### config.mk
export PLATFORM = ihp-sg13g2
export DESIGN_NAME = postbox_link_sched
export DESIGN_NICKNAME = d
export VERILOG_FILES = /design/src/rtl/postbox_pkg.sv /design/src/rtl/postbox_byte_fifo.sv /design/src/rtl/postbox_link_sched.sv
export SDC_FILE = /design/constraint.sdc
export NUM_CORES = 1
export LEC_CHECK = 0
export BUFFER_PORTS_ARGS = -buffer_cell sg13g2_buf_4
export CORE_ASPECT_RATIO = 0.6
export CORE_MARGIN = 18
export CORE_UTILIZATION = 50
export CTS_CLUSTER_DIAMETER = 30
export DETAILED_ROUTE_END_ITERATION = 8
export PLACE_DENSITY = 0.73
export SYNTH_ARGS = -nofsm -noshare
export SYNTH_HDL_FRONTEND = slang
export SYNTH_SLANG_ARGS = --single-unit
### constraint.sdc
create_clock -name refclk -period 1.25 [get_ports refclk]
set_input_delay 0.125 -clock refclk [delete_from_list [all_inputs] [get_ports refclk]]
set_output_delay 0.125 -clock refclk [all_outputs]
set_load 0.05 [all_outputs]
### src/rtl/postbox_pkg.sv
// Shared types and constants for the postbox host-link scheduler.
package postbox_pkg;

   typedef enum logic [1:0] {
      IDLE,
      SETUP,
      SHIFT,
      GAP
   } state_e;

   typedef enum logic {
      GRANT_OUT,
      GRANT_IN
   } grant_e;

   localparam int unsigned SPI_BITS     = 8;
   localparam logic [7:0]  INPUT_DUMMY  = 8'h00;
   localparam logic [7:0]  TIMEOUT_BYTE = 8'hFF;

endpackage

### src/rtl/postbox_byte_fifo.sv
// Synchronous byte FIFO; DEPTH must be a power of two. Pop before push when full.
module postbox_byte_fifo #(
   parameter int unsigned DEPTH = 4
) (
   input  logic                     clk,
   input  logic                     reset_n,
   input  logic                     push,
   input  logic [7:0]               push_data,
   input  logic                     pop,
   output logic [7:0]               pop_data,
   output logic                     full,
   output logic                     empty,
   output logic [$clog2(DEPTH):0]   count
);

   localparam int unsigned AW = $clog2(DEPTH);
   localparam int unsigned CW = AW + 1;

   logic [7:0]    mem [DEPTH];
   logic [AW-1:0] wr_ptr;
   logic [AW-1:0] rd_ptr;
   logic          do_push;
   logic          do_pop;

   assign empty    = (count == '0);
   assign full     = (count == CW'(DEPTH));
   assign do_pop   = pop & ~empty;
   assign do_push  = push & (~full | do_pop);
   assign pop_data = mem[rd_ptr];

   // Pointer and occupancy tracking; pointers wrap naturally at DEPTH.
   always_ff @(posedge clk) begin
      if (!reset_n) begin
         wr_ptr <= '0;
         rd_ptr <= '0;
         count  <= '0;
      end else begin
         if (do_push) wr_ptr <= wr_ptr + AW'(1);
         if (do_pop)  rd_ptr <= rd_ptr + AW'(1);
         case ({do_push, do_pop})
            2'b10:   count <= count + CW'(1);
            2'b01:   count <= count - CW'(1);
            default: count <= count;
         endcase
      end
   end

   // Storage array, no reset needed.
   always_ff @(posedge clk) begin
      if (do_push) mem[wr_ptr] <= push_data;
   end

endmodule

### src/rtl/postbox_link_sched.sv
// Arbitrates the host SPI link between outbound FIFO bytes and inbound byte
// requests, drives an SPI mode-0 master and times out stalled input requests.
// Optional statistics counters: define POSTBOX_SCHED_STATS_EN.
module postbox_link_sched
   import postbox_pkg::*;
#(
   parameter int unsigned FIFO_DEPTH     = 4,
   parameter int unsigned TIMEOUT_CYCLES = 255,
   parameter int unsigned GAP_CYCLES     = 2
) (
   input  logic        refclk,
   input  logic        reset_n,
   input  logic        out_valid,
   input  logic [7:0]  out_data,
   output logic        out_ready,
   input  logic        in_req,
   output logic        in_valid,
   output logic [7:0]  in_data,
   input  logic        rx_ready,
   input  logic        tx_pending,
   output logic        want_tx,
   output logic        xfer_is_input,
   output logic        spi_cs,
   output logic        spi_sck,
   output logic        spi_mosi,
   input  logic        spi_miso,
   output logic        timeout_flag
`ifdef POSTBOX_SCHED_STATS_EN
  ,output logic [15:0] out_count,
   output logic [15:0] in_count,
   output logic [7:0]  to_count
`endif
);

   localparam int unsigned CNT_W = $clog2(FIFO_DEPTH) + 1;

   state_e       state, state_d;
   grant_e       last_grant, last_grant_d;
   logic [2:0]   bit_cnt, bit_cnt_d;
   logic         phase, phase_d;
   logic [7:0]   gap_cnt, gap_cnt_d;
   logic [7:0]   shreg, shreg_d;
   logic         rx_bit, rx_bit_d;
   logic         is_in_d;
   logic         serviced, serviced_d;
   logic [7:0]   wait_cnt, wait_cnt_d;
   logic         in_valid_d;
   logic [7:0]   in_data_d;
   logic         timeout_d;
   logic         spi_cs_d, spi_sck_d, spi_mosi_d;
   logic         rdy_q;

   logic             fifo_full, fifo_empty, fifo_pop;
   logic [7:0]       fifo_head;
   logic [CNT_W-1:0] fifo_count;

   logic in_cand, out_cand, arb_ok, pick_in, pick_out, grant_in, to_fire;

   postbox_byte_fifo #(.DEPTH(FIFO_DEPTH)) u_fifo (
      .clk       (refclk),
      .reset_n   (reset_n),
      .push      (out_valid & out_ready),
      .push_data (out_data),
      .pop       (fifo_pop & ~fifo_empty),
      .pop_data  (fifo_head),
      .full      (fifo_full),
      .empty     (fifo_empty),
      .count     (fifo_count)
   );

   assign out_ready = rdy_q & ~fifo_full;
   assign want_tx   = rdy_q & in_req & ~serviced;

   // Grant decision: fair alternation on ties, also allowed on the last GAP cycle.
   assign in_cand  = in_req & tx_pending & ~serviced;
   assign out_cand = rx_ready & (fifo_count != '0);
   assign arb_ok   = (state == IDLE) | ((state == GAP) & (gap_cnt == 8'(GAP_CYCLES - 1)));
   assign pick_in  = in_cand & (~out_cand | (last_grant == GRANT_OUT));
   assign pick_out = out_cand & ~pick_in;
   assign grant_in = arb_ok & pick_in;
   assign to_fire  = in_req & ~serviced & ~grant_in & (wait_cnt == 8'(TIMEOUT_CYCLES - 1));

   // State and registered outputs.
   always_ff @(posedge refclk) begin
      if (!reset_n) begin
         state         <= IDLE;
         last_grant    <= GRANT_OUT;
         bit_cnt       <= '0;
         phase         <= 1'b0;
         gap_cnt       <= '0;
         shreg         <= '0;
         rx_bit        <= 1'b0;
         xfer_is_input <= 1'b0;
         serviced      <= 1'b0;
         wait_cnt      <= '0;
         in_valid      <= 1'b0;
         in_data       <= '0;
         timeout_flag  <= 1'b0;
         spi_cs        <= 1'b1;
         spi_sck       <= 1'b0;
         spi_mosi      <= 1'b0;
         rdy_q         <= 1'b0;
      end else begin
         state         <= state_d;
         last_grant    <= last_grant_d;
         bit_cnt       <= bit_cnt_d;
         phase         <= phase_d;
         gap_cnt       <= gap_cnt_d;
         shreg         <= shreg_d;
         rx_bit        <= rx_bit_d;
         xfer_is_input <= is_in_d;
         serviced      <= serviced_d;
         wait_cnt      <= wait_cnt_d;
         in_valid      <= in_valid_d;
         in_data       <= in_data_d;
         timeout_flag  <= timeout_d;
         spi_cs        <= spi_cs_d;
         spi_sck       <= spi_sck_d;
         spi_mosi      <= spi_mosi_d;
         rdy_q         <= 1'b1;
      end
   end

   // Next-state, shifter, arbitration and timeout logic.
   always_comb begin
      state_d      = state;
      last_grant_d = last_grant;
      bit_cnt_d    = bit_cnt;
      phase_d      = phase;
      gap_cnt_d    = gap_cnt;
      shreg_d      = shreg;
      rx_bit_d     = rx_bit;
      is_in_d      = xfer_is_input;
      serviced_d   = serviced & in_req;
      wait_cnt_d   = '0;
      in_valid_d   = 1'b0;
      in_data_d    = in_data;
      timeout_d    = timeout_flag;
      fifo_pop     = 1'b0;

      unique case (state)
         SETUP: begin
            state_d   = SHIFT;
            phase_d   = 1'b0;
            bit_cnt_d = '0;
         end
         SHIFT: begin
            if (!phase) begin
               rx_bit_d = spi_miso;
               phase_d  = 1'b1;
            end else begin
               shreg_d = {shreg[6:0], rx_bit};
               phase_d = 1'b0;
               if (bit_cnt == 3'(SPI_BITS - 1)) begin
                  state_d   = GAP;
                  gap_cnt_d = '0;
                  is_in_d   = 1'b0;
                  if (xfer_is_input) begin
                     in_valid_d = 1'b1;
                     in_data_d  = {shreg[6:0], rx_bit};
                  end
               end else begin
                  bit_cnt_d = bit_cnt + 3'd1;
               end
            end
         end
         GAP: begin
            gap_cnt_d = gap_cnt + 8'd1;
            if (gap_cnt == 8'(GAP_CYCLES - 1)) state_d = IDLE;
         end
         default: ;
      endcase

      if (arb_ok & (pick_in | pick_out)) begin
         state_d      = SETUP;
         last_grant_d = pick_in ? GRANT_IN : GRANT_OUT;
         is_in_d      = pick_in;
         shreg_d      = pick_in ? INPUT_DUMMY : fifo_head;
         fifo_pop     = pick_out;
         if (pick_in) serviced_d = 1'b1;
      end

      if (to_fire) begin
         in_valid_d = 1'b1;
         in_data_d  = TIMEOUT_BYTE;
         timeout_d  = 1'b1;
         serviced_d = 1'b1;
      end else if (in_req & ~serviced & ~grant_in) begin
         wait_cnt_d = wait_cnt + 8'd1;
      end

      spi_cs_d   = ~((state_d == SETUP) | (state_d == SHIFT));
      spi_sck_d  = (state_d == SHIFT) & ~phase_d;
      spi_mosi_d = spi_cs_d ? 1'b0 : shreg_d[7];
   end

`ifdef POSTBOX_SCHED_STATS_EN
   logic xfer_end;
   assign xfer_end = (state == SHIFT) & phase & (bit_cnt == 3'(SPI_BITS - 1));

   // Saturating transfer and timeout counters.
   always_ff @(posedge refclk) begin
      if (!reset_n) begin
         out_count <= '0;
         in_count  <= '0;
         to_count  <= '0;
      end else begin
         if (xfer_end & ~xfer_is_input & (out_count != '1)) out_count <= out_count + 16'd1;
         if (xfer_end & xfer_is_input & (in_count != '1))   in_count  <= in_count + 16'd1;
         if (to_fire & (to_count != '1))                    to_count  <= to_count + 8'd1;
      end
   end
`endif

endmodule

## After elaboration in Yosys (flattened, before gate mapping)

Memories as Yosys holds them, arrays and structs flattened. A register that Yosys moved wholly into a read port is not among the register bits.
Index checks and enable logic that the tools add are counted.

- Memories kept: 1
- Bits of input ports: 15
- Word-level logic and storage cells: 143
- RAM bits: 32
- Flip-flop bits (word level): 55

Memory list:

| name | words | width | rd ports | clocked after memory_dff | write ports | line | source |
|---|---|---|---|---|---|---|---|
| u_fifo.mem | 4 | 8 | 1 | 1 | 1 | postbox_byte_fifo.sv:19 | `logic [7:0] mem [DEPTH];` |

- Eq/ne operators: 14
- Mux-type cells: 42
- Add/subtract/negate cells: 7
- Reduce and logical (&&, ||, !) cells: 21
- Bitwise gates (word level): 37

Operators by type and width:

| cell | number |
|---|---|
| two-way mux 8 bit | 11 |
| AND 1 bit | 20 |
| nonzero test 2 bit | 10 |
| two-way mux 1 bit | 18 |
| adder 8 x 1 -> 8 bit (second input constant) | 2 |
| one-hot mux 8 bit (2 select lines) | 1 |
| two-way mux 2 bit | 6 |
| NOT 1 bit | 12 |
| one-hot mux 3 bit (2 select lines) | 2 |
| AND reduction 3 bit | 3 |
| == test 2 bit (second input constant) | 4 |
| == test 8 x 1 -> 1 bit (second input constant) | 1 |
| == test 8 bit (second input constant) | 1 |
| adder 3 x 1 -> 3 bit (second input constant) | 2 |
| == test 2 x 1 -> 1 bit (second input constant) | 3 |
| == test 3 bit (second input constant) | 2 |
| two-way mux 3 bit | 2 |
| inequality test 2 bit (second input constant) | 3 |
| one-hot mux 2 bit (3 select lines) | 1 |
| AND reduction 2 bit | 3 |
| OR 1 bit | 5 |
| adder 2 x 1 -> 2 bit (second input constant) | 2 |
| AND reduction 4 bit | 1 |
| zero test 3 bit | 1 |
| 5 further kinds | 5 |

## Longest topological paths before layout

Gate-level depths: netlist of the first run.

- Depth in word-level cells: 16
- Mapped depth: 8
- Mapped depth without buffers: 5

## Hierarchy

A second synthesis of the first run with hierarchy kept.

- Cell total of the unflattened synthesis: 379
- Area, all modules: 7,787.0 sq um

By module, submodules not included:

| module | times used | cells each | area an instance (sq um) | sequential area each (sq um) |
|---|---|---|---|---|
| postbox_link_sched | 1 | 245 | 4,350.5 | 2,351.5 |
| postbox_byte_fifo | 1 | 134 | 3,436.5 | 2,008.5 |

## Worst setup path after synthesis of the first run

OpenSTA, ideal clock, no wires.

- Kind: register to register
- Start: register u_fifo.count[0]
- End: memory u_fifo.mem[0][0]
- Cell stages (with the launch flop): 6
- Path slack: -0.109 ns
- Required time: 1.128 ns
- Period minus slack after synthesis: 1.359 ns
- Arrival: 1.237 ns
- Path through: dfrbpq_1 nor2_1 a21oi_2 nand2_1 nor3_2 mux2_1

- Elaborated cells between the ends (all ways): 22
- Classes of those cells: eq/ne (1); mux (3); bitwise (16); reduce/logical (2)

RTL lines:

| item | line | source |
|---|---|---|
| start, declared | postbox_byte_fifo.sv:13 | `output logic [$clog2(DEPTH):0] count` |
| start signal, assigned | postbox_byte_fifo.sv:41 | `2'b10: count <= count + CW'(1);` |
| start signal, assigned | postbox_byte_fifo.sv:42 | `2'b01: count <= count - CW'(1);` |
| start signal, assigned | postbox_byte_fifo.sv:43 | `default: count <= count;` |
| == test 3 bit | postbox_byte_fifo.sv:26 | `assign full = (count == CW'(DEPTH));` |
| NOT 1 bit | postbox_link_sched.sv:71 | `assign out_ready = rdy_q & ~fifo_full;` |
| AND 1 bit | postbox_link_sched.sv:71 |  |
| net out_ready | postbox_link_sched.sv:15 | `output logic out_ready,` |
| AND 1 bit | postbox_link_sched.sv:62 | `.push (out_valid & out_ready),` |
| AND 1 bit | postbox_byte_fifo.sv:28 | `assign do_push = push & (~full \| do_pop);` |
| two-way mux 1 bit | postbox_byte_fifo.sv:50 | `if (do_push) mem[wr_ptr] <= push_data;` |
| two-way mux 1 bit (not written as such) | postbox_byte_fifo.sv:50 |  |
| end, declared | postbox_byte_fifo.sv:19 |  |

The timed path passes the listed nets, and every way through them passes these cells.

## Final worst setup path of the first run

- Start: register gap_cnt[3]
- End: register u_fifo.count[1]

- Longest elaborated chain between the ends: 11
- Elaborated cells between the ends (all ways): 13
- Classes of those cells: eq/ne (3); mux (2); bitwise (7); reduce/logical (1)

RTL lines:

| item | line | source |
|---|---|---|
| start, declared | postbox_link_sched.sv:41 | `logic [7:0] gap_cnt, gap_cnt_d;` |
| start signal, assigned | postbox_link_sched.sv:108 | `gap_cnt <= gap_cnt_d;` |
| == test 8 x 1 -> 1 bit * | postbox_link_sched.sv:77 | `assign arb_ok = (state == IDLE) \| ((state == GAP) & (gap_cnt == 8'(GAP_CYCLES - 1)));` |
| AND 1 bit * | postbox_link_sched.sv:77 |  |
| OR 1 bit * | postbox_link_sched.sv:77 |  |
| AND 1 bit * | postbox_link_sched.sv:174 | `if (arb_ok & (pick_in \| pick_out)) begin` |
| two-way mux 1 bit * | postbox_link_sched.sv:174 |  |
| AND 1 bit * | postbox_link_sched.sv:64 | `.pop (fifo_pop & ~fifo_empty),` |
| AND 1 bit * | postbox_byte_fifo.sv:27 | `assign do_pop = pop & ~empty;` |
| OR 1 bit | postbox_byte_fifo.sv:28 |  |
| AND 1 bit | postbox_byte_fifo.sv:28 |  |
| == test 2 x 1 -> 1 bit / == test 2 bit (equally long branches) | postbox_byte_fifo.sv:40 | `case ({do_push, do_pop})` |
| one-hot mux 3 bit (2 select lines) / nonzero test 2 bit (equally long branches) | n/a |  |

Every way passes the cells marked *; elsewhere a longest branch is shown, timed or not.
A chain may end at the register's enable or synchronous reset.

==> flow_summary_export.csv, run 1 <==
group,metric,value,unit
clocking,cts_max_path_buffers,2,
sta,hold_ws,0.0194,ns
run_status,outcome,"finished with violations",
sta,setup_violations,4,
setup_path,crit_required,1.42,ns
yosys,synth_xor_xnor_area_share,3.20,%
sta,rsz0062_at_grt,"true",
setup_path,ff2ff_setup_slack,-0.03,ns
floorplan,core-area,15100,um2
clocking,insertion_delay,0.30,ns
yosys,synthTopCellsByCount,"dfrbpq_1, mux2_1, nor2_1",
clocking,root_buffer,"buf_8",
sta,fin_crit,1.28,ns
drt,ant_nets,0,
sta,setup_slack,-0.0281,ns
finish,drive_above_1_share,14.1,%
placement,dp_hpwl,9710,um
placement,port_buffers,30,
hold_path,holdPathEnd,"serviced",
yosys,syn_avg_cell_area,20.3,um2
yosys,synth.most_common_cell,"dfrbpq_1",
setup_path,cp-end-kind,"flip-flop",
yosys,ys_ff_latch,89,
drt,vias_per_cell,5.51,
yosys,synth_top_area_share,56.5,%
setup_path,reg2reg_from,"gap_cnt[3]",
finish,syn_to_final_growth,29.9,%
run_status,failed_checks,"fanout limit, setup timing",
yosys,yosys.cell_types.count,37,
placement,pre_cts_ws,-0.0386,ns
yosys,synth_ff_type,"dfrbpq_1",
floorplan,ioPinCount,31,
setup_path,critPathLaunchType,"flip-flop",
floorplan,die_w,196,um
clocking,h-tree-depth,4,
setup_path,slowest_delay,0.18,ns
global_route,grt_pass1_wl,20600,um
hold_path,min-delay-start,"in_req",
drt,drt_iter0_drc,228,
yosys,synthesis.area,7720,um2
yosys,synth_warnings,1,
hold_path,hold_path_depth,3,
global_route,grtUsageTotal,6.96,%
floorplan,rows,25,
yosys,yosysTopAreaCell,"dfrbpq_1",
finish,fin_nets,578,
sta,max-slew-margin-rel,85.7,%
sta,drv_fanout,1,
sta,finalHoldViolCount,0,
sta,finalMaxSlewViolations,0,
yosys,syn_inst,380,
global_route,grt_max_degree,17,
floorplan,die_area,26000,um2
setup_path,worstSetupPathType,"reg -> reg",
yosys,synth.mux.area_fraction,12.4,%
power_and_ir_drop,powerDensity,821,nW/um2
global_route,grt_overflow,0,
clocking,cts_tree,"done",
flow_run,max_cap_violations,0,
clocking,cts.clk_slew.worst_paths,0.03,ns
drt,routed_wl,12900,um
setup_path,r2r_end,"u_fifo.count[1]",
sta,fmax,782,MHz
setup_path,critPathSlowestCell,"dfrbpq_2",
setup_path,worstPathMaxFanout,6,
yosys,synthSimpleGateAreaFrac,14.5,%
drt,drc,0,
global_route,antenna_found_initial,0,
power_and_ir_drop,irDropWorstVdd,0.00902,V
setup_path,crit_top_cell,"nand4_1",
finish,num_antenna_cells,0,
setup_path,crit_chain,"nor4_2 -> nand4_1 -> a221oi_1 -> buf_4 -> buf_1 -> a21o_1 -> nand4_1",
drt,firstDrtPassIters,6,
yosys,synth-seq-area-share,56.5,%
yosys,ys_top_cells_by_area,"dfrbpq_1, mux2_1, mux4_1",
clocking,cts_buffers,17,
yosys,synth_comb_area_leader,"simple AND/OR/NAND/NOR gates",
sta,skew,0.0142,ns
setup_path,arrival,1.45,ns
drt,via_count,3163,
drt,wl_per_cell,22.6,um
clocking,clkSinkCount,89,
setup_path,rr_worst_depth,7,
floorplan,dieHeight,132,um
sta,finalCritPeriodShare,102,%
global_route,first_global_vias,3287,
yosys,synth_compound_area_share,8.74,%
floorplan,tap_cells,0,
floorplan,initial_core_util,51.1,%
power_and_ir_drop,power_leakage,388,nW
sta,tightest_slew,0.358,ns
placement,gp_congestion,0.474,
hold_path,worstHoldPathType,"in -> reg",
-- area by class of cell --
cell class | count | area [um2]
Fill cell | 696 | 5080
Sequential cell | 89 | 4370
Multi-Input combinational cell | 251 | 3010
Timing Repair Buffer | 97 | 1070
Clock buffer | 23 | 793
Tie cell | 89 | 646
Inverter | 18 | 98.0
Clock inverter | 7 | 38.1
-- flip-flops by register name, indices dropped and copies added, names as in the netlist, 2 cells and up, named ones only --
register / count
u_fifo.count: 3
in_data: 8
shreg: 8
state: 2
u_fifo.wr_ptr: 2
u_fifo.rd_ptr: 2
gap_cnt: 8
u_fifo.mem: 32
wait_cnt: 8
bit_cnt: 3
-- metal layers --
layer	vias up	global-route usage, %	wire [um]
Metal3	27	11.3	5840
Metal2	1427	17.3	7020
Metal1	1709	-	-
Metal5	-	0	0
Metal4	0	0	86
-- cells in the final DEF, fill, tap and decap left out, types with 6 or more instances in the layout --
cell type / count
tiehi: 89
dfrbpq_1: 83
buf_1: 52
mux2_1: 36
nor2_1: 34
buf_4: 34
a21oi_1: 32
inv_1: 25
o21ai_1: 20
nand3_1: 17
buf_16: 16
nand2_1: 13
xnor2_1: 12
nand2b_1: 10
a22oi_1: 10
buf_2: 9
mux4_1: 8
and2_1: 7
nand3b_1: 6
nand4_1: 6
dfrbpq_2: 6
-- worst max-delay path, delay by kind of cell, from the launching register on --
family,cells,cell delay (ns)
AOI/OAI and AO/OA,2,0.29
buffers and inverters,2,0.23
DFF,1,0.18
and+or+nand+nor,3,0.44
-- what timing repair did --
item,4_1_cts,5_1_grt
cloned,0,0
endpoints found under the hold margin,2,2
pin swaps,1,17
gates resized for setup,3,8
hold buffers,2,2
setup endpoints to repair,20,49
setup buffers,5,7
-- worst max-delay path by stage --
stage	start	end	slack [ns]	cells past startpoint
after floorplan	state[0]	u_fifo.count[2]	-0.003	7
after global placement	gap_cnt[3]	flip-flop	-0.01	7
after detailed placement	gap_cnt[3]	shreg[0]	-0.04	7
after CTS	gap_cnt[3]	u_fifo.count[1]	-0.02	7
after global routing	gap_cnt[3]	u_fifo.count[1]	-0.12	7
final	gap_cnt[3]	u_fifo.count[1]	-0.03	7
-- metrics by stage --
step / power (W) / instance area, um2 / setup TNS [ns] / utilization, % / cells
after floorplan: 0.00514 / 8370 / -0.00321 / - / 468
after detailed placement: 0.00534 / 8980 / -0.130 / 59.4 / 528
final: 0.00823 / 10000 / -0.0608 / 66.4 / 574
after global routing: 0.00851 / 10000 / -1.15 / 66.4 / 574
after CTS: 0.00826 / 9900 / -0.0452 / 65.6 / 565
after global placement: 0.00530 / 8980 / -0.0252 / 59.4 / 528
-- power by group --
part / switching, W / internal, W / total (W)
Clock: 0.000886 / 0.00199 / 0.00287
Combinational: 0.000398 / 0.000459 / 0.000857
Sequential: 0.000143 / 0.00435 / 0.00450
-- kinds of logic (layout without fill, tap and decap cells) --
family,Yosys count,in the layout
buffers and inverters,39,145
multiplexers,44,44
AND/OR/NAND/NOR,121,121
AO/OA/AOI/OAI,69,69
other,1,89
flip-flops,89,89
XOR/XNOR,17,17
No activity file was read; power rests on OpenSTA's default activity.
==> run 2: changes to the inputs <==
--- a/config.mk
+++ b/config.mk
@@ -5,6 +5,7 @@
 export SDC_FILE = /design/constraint.sdc
 export NUM_CORES = 1
 export LEC_CHECK = 0
+export ABC_AREA = 1
 export BUFFER_PORTS_ARGS = -buffer_cell sg13g2_buf_4
 export CORE_ASPECT_RATIO = 0.6
 export CORE_MARGIN = 18
==> run 2 against run 1 <==
The flow finishes with violations (fanout limit). First-iteration DRC count fell by 25%. Design area is 1.7% lower. Critical path depth increased by 5. Hold slack gained 0.010 ns. Largest power group unchanged. Highest routed layer is now Metal5.
==> flow_summary_export.csv, run 2 <==
group,metric,value,unit
power_and_ir_drop,combPwrFrac,15.4,%
global_route,first_global_vias,3574,
run_status,failed_checks,"fanout limit",
flow_run,max_cap_violations,0,
yosys,ys_top_cells_by_area,"dfrbpq_1, o21ai_1, nand2_1",
setup_path,slowest_delay,0.20,ns
setup_path,crit_chain,"inv_4 -> nor2_2 -> nand2_2 -> nor2_2 -> nor2b_2 -> nor3_2 -> nand2_2 -> buf_1 -> nand3_1 -> nand2_1 -> nand2_1 -> nor2b_1",
floorplan,core-area,15000,um2
yosys,synth.most_common_cell,"dfrbpq_1",
sta,finalMaxSlewViolations,0,
sta,hold_ws,0.0296,ns
setup_path,arrival,1.38,ns
hold_path,holdPathEnd,"serviced",
finish,final_common_cell,"tiehi",
setup_path,cp-end-kind,"flip-flop",
drt,drt_iter0_drc,172,
yosys,synthTopCellsByCount,"dfrbpq_1, nand2_1, o21ai_1",
drt,routed_wl,13000,um
floorplan,tap_cells,0,
sta,drv_fanout,1,
yosys,yosysTopAreaCell,"dfrbpq_1",
power_and_ir_drop,irDropWorstVdd,0.0126,V
power_and_ir_drop,power_leakage,385,nW
yosys,synthesis.area,7640,um2
sta,rsz0062_at_grt,"true",
power_and_ir_drop,p_switching,0.00188,W
sta,max-slew-margin-rel,88.1,%
finish,largest_register,"u_fifo.mem",
yosys,synth-seq-area-share,57.1,%
power_and_ir_drop,switching_share,21.1,%
clocking,h-tree-depth,4,
setup_path,worstSetupPathType,"reg -> reg",
yosys,yosys.cell_types.count,30,
setup_path,ff2ff_setup_slack,0.05,ns
clocking,root_buffer,"buf_8",
clocking,clkSinkCount,89,
hold_path,worstHoldPathType,"in -> reg",
finish,drive_above_1_share,17.4,%
power_and_ir_drop,internal_power,0.00703,W
setup_path,critPathBufInv,2,
setup_path,critPathTopFamily,"simple AND/OR/NAND/NOR gates",
finish,num_antenna_cells,0,
sta,skew,0.00399,ns
clocking,cts_buffers,17,
sta,tightest_slew,0.298,ns
yosys,synth_warnings,1,
floorplan,initial_core_util,50.9,%
finish,syn_to_final_growth,29.0,%
finish,final_cell_mix,"tiehi, dfrbpq_1, nand2_1",
power_and_ir_drop,p_clk_share,31.5,%
setup_path,rr_worst_depth,12,
setup_path,critPathLaunchType,"flip-flop",
drt,firstDrtPassIters,4,
finish,fin_nets,661,
placement,gp_congestion,0.486,
yosys,synth_ff_type,"dfrbpq_1",
global_route,grt_max_degree,17,
global_route,grt_pass1_wl,21200,um
drt,drc,0,
sta,fin_tns_setup,0,ns
sta,finalCritPeriodShare,96.3,%
global_route,antenna_found_initial,0,
clocking,cts_max_path_buffers,2,
clocking,cts_tree,"done",
placement,port_buffers,30,
clocking,cts.clk_slew.worst_paths,0.03,ns
yosys,syn_avg_cell_area,16.0,um2
floorplan,dieHeight,132,um
setup_path,r2r_end,"u_fifo.count[2]",
hold_path,min-delay-start,"in_req",
drt,vias_per_cell,5.27,
yosys,syn_inst,476,
floorplan,die_w,196,um
setup_path,reg2reg_from,"gap_cnt[0]",
placement,dp_hpwl,10100,um
setup_path,critPathSlowestCell,"dfrbpq_2",
floorplan,die_area,25800,um2
drt,via_count,3431,
power_and_ir_drop,seq_power_share,53.1,%
floorplan,ioPinCount,31,
global_route,grtUsageTotal,7.07,%
yosys,synth_top_area_share,57.1,%
sta,fmax,831,MHz
global_route,grt_overflow,0,
setup_path,crit_cells,12,
sta,fin_crit,1.20,ns
finish,largest_register_ffs,32,
floorplan,rows,25,
yosys,ys_ff_latch,89,
hold_path,hold_path_depth,3,
power_and_ir_drop,powerDensity,903,nW/um2
setup_path,worstPathMaxFanout,4,
sta,setup_violations,0,
drt,wl_per_cell,19.9,um
drt,ant_nets,0,
setup_path,crit_required,1.43,ns
clocking,insertion_delay,0.29,ns
run_status,outcome,"finished with violations",
sta,finalHoldViolCount,0,
run 2: changes by cell type after synthesis, sizes merged, moves of 5 or more:
| cell | previous run | this run |
|---|---|---|
| nand2 | 14 | 76 |
| inv | 18 | 59 |
| o21ai | 20 | 56 |
| mux2 | 36 | 1 |
| nor3 | 6 | 22 |
| nand2b | 10 | 25 |
| xnor2 | 12 | 2 |
| a21oi | 33 | 41 |
| and2 | 9 | 1 |
| mux4 | 8 | 0 |
| nor2 | 36 | 43 |
| nand3b | 6 | 1 |
run 2: power by group through the flow:
stage / Sequential (W) / Clock, W / Combinational, W
2_1_floorplan: 0.00474 / 0 / 0.000865
3_5_place_dp: 0.00475 / 0 / 0.00129
5_1_grt: 0.00477 / 0.00296 / 0.00155
6_report: 0.00473 / 0.00280 / 0.00137
4_1_cts: 0.00472 / 0.00285 / 0.00130
3_3_place_gp: 0.00474 / 0 / 0.00125
run 2: layout make-up:
class | count | area [um2]
Clock inverter | 7 | 38.1
Clock buffer | 17 | 749
Fill cell | 745 | 5160
Timing Repair Buffer | 80 | 889
Inverter | 59 | 339
Tie cell | 89 | 646
Sequential cell | 89 | 4380
Multi-Input combinational cell | 310 | 2820
run 2: per-layer routing:
metal | vias up | routed length (um) | track usage [%]
Metal1 | 1883 | - | -
Metal2 | 1487 | 6350 | 15.6
Metal3 | 59 | 6340 | 12.9
Metal4 | 2 | 271 | 0
Metal5 | - | 17 | 0
run 2: what timing repair did:
item	4_1_cts	5_1_grt
setup buffers	0	11
hold endpoints to repair	0	1
endpoints found under the setup margin	0	36
resized for setup	0	24
hold buffers	0	1
run 2: worst max-delay path by stage:
stage	from	end	slack [ns]
4_1_cts	u_fifo.count[0]	shreg[0]	0.03
3_3_place_gp	gap_cnt[0]	shreg[4]	0.08
2_1_floorplan	u_fifo.count[0]	u_fifo.mem[0][0]	0.09
6_report	gap_cnt[0]	u_fifo.count[2]	0.05
5_1_grt	gap_cnt[0]	shreg[4]	-0.04
3_5_place_dp	u_fifo.count[0]	spi_mosi	0.05
run 2: logic make-up (layout without fill, tap and decap cells):
logic type / after synthesis / in the layout / synth area share, %
multiplexers: 1 / 1 / 0.238
flip-flops: 89 / 89 / 57.1
AO/OA/AOI/OAI: 109 / 109 / 13.4
AND/OR/NAND/NOR: 196 / 196 / 21.9
XOR/XNOR: 4 / 4 / 0.760
other: 1 / 89 / 0.0950
buffers and inverters: 76 / 163 / 6.56
run 2: worst register-to-register path, stage by stage, from the launching register on:
cell      delay, ns
dfrbpq_2       0.20
inv_4          0.03
nor2_2         0.07
nand2_2        0.06
nor2_2         0.05
nor2b_2        0.06
nor3_2         0.15
nand2_2        0.14
buf_1          0.10
nand3_1        0.05
nand2_1        0.05
nand2_1        0.03
nor2b_1        0.08
run 2: metrics by stage:
| stage | area, um2 | utilization (%) | total power [W] | worst slack, ns | cells |
|---|---|---|---|---|---|
| floorplan | 8280 | - | 0.00560 | 0.0881 | 564 |
| global placement | 8890 | 59.2 | 0.00599 | 0.0835 | 615 |
| detailed placement | 8890 | 59.2 | 0.00604 | 0.0493 | 615 |
| CTS | 9680 | 64.5 | 0.00887 | 0.0324 | 639 |
| global route | 9860 | 65.7 | 0.00928 | -0.0434 | 651 |
| finish | 9860 | 65.7 | 0.00891 | 0.0460 | 651 |
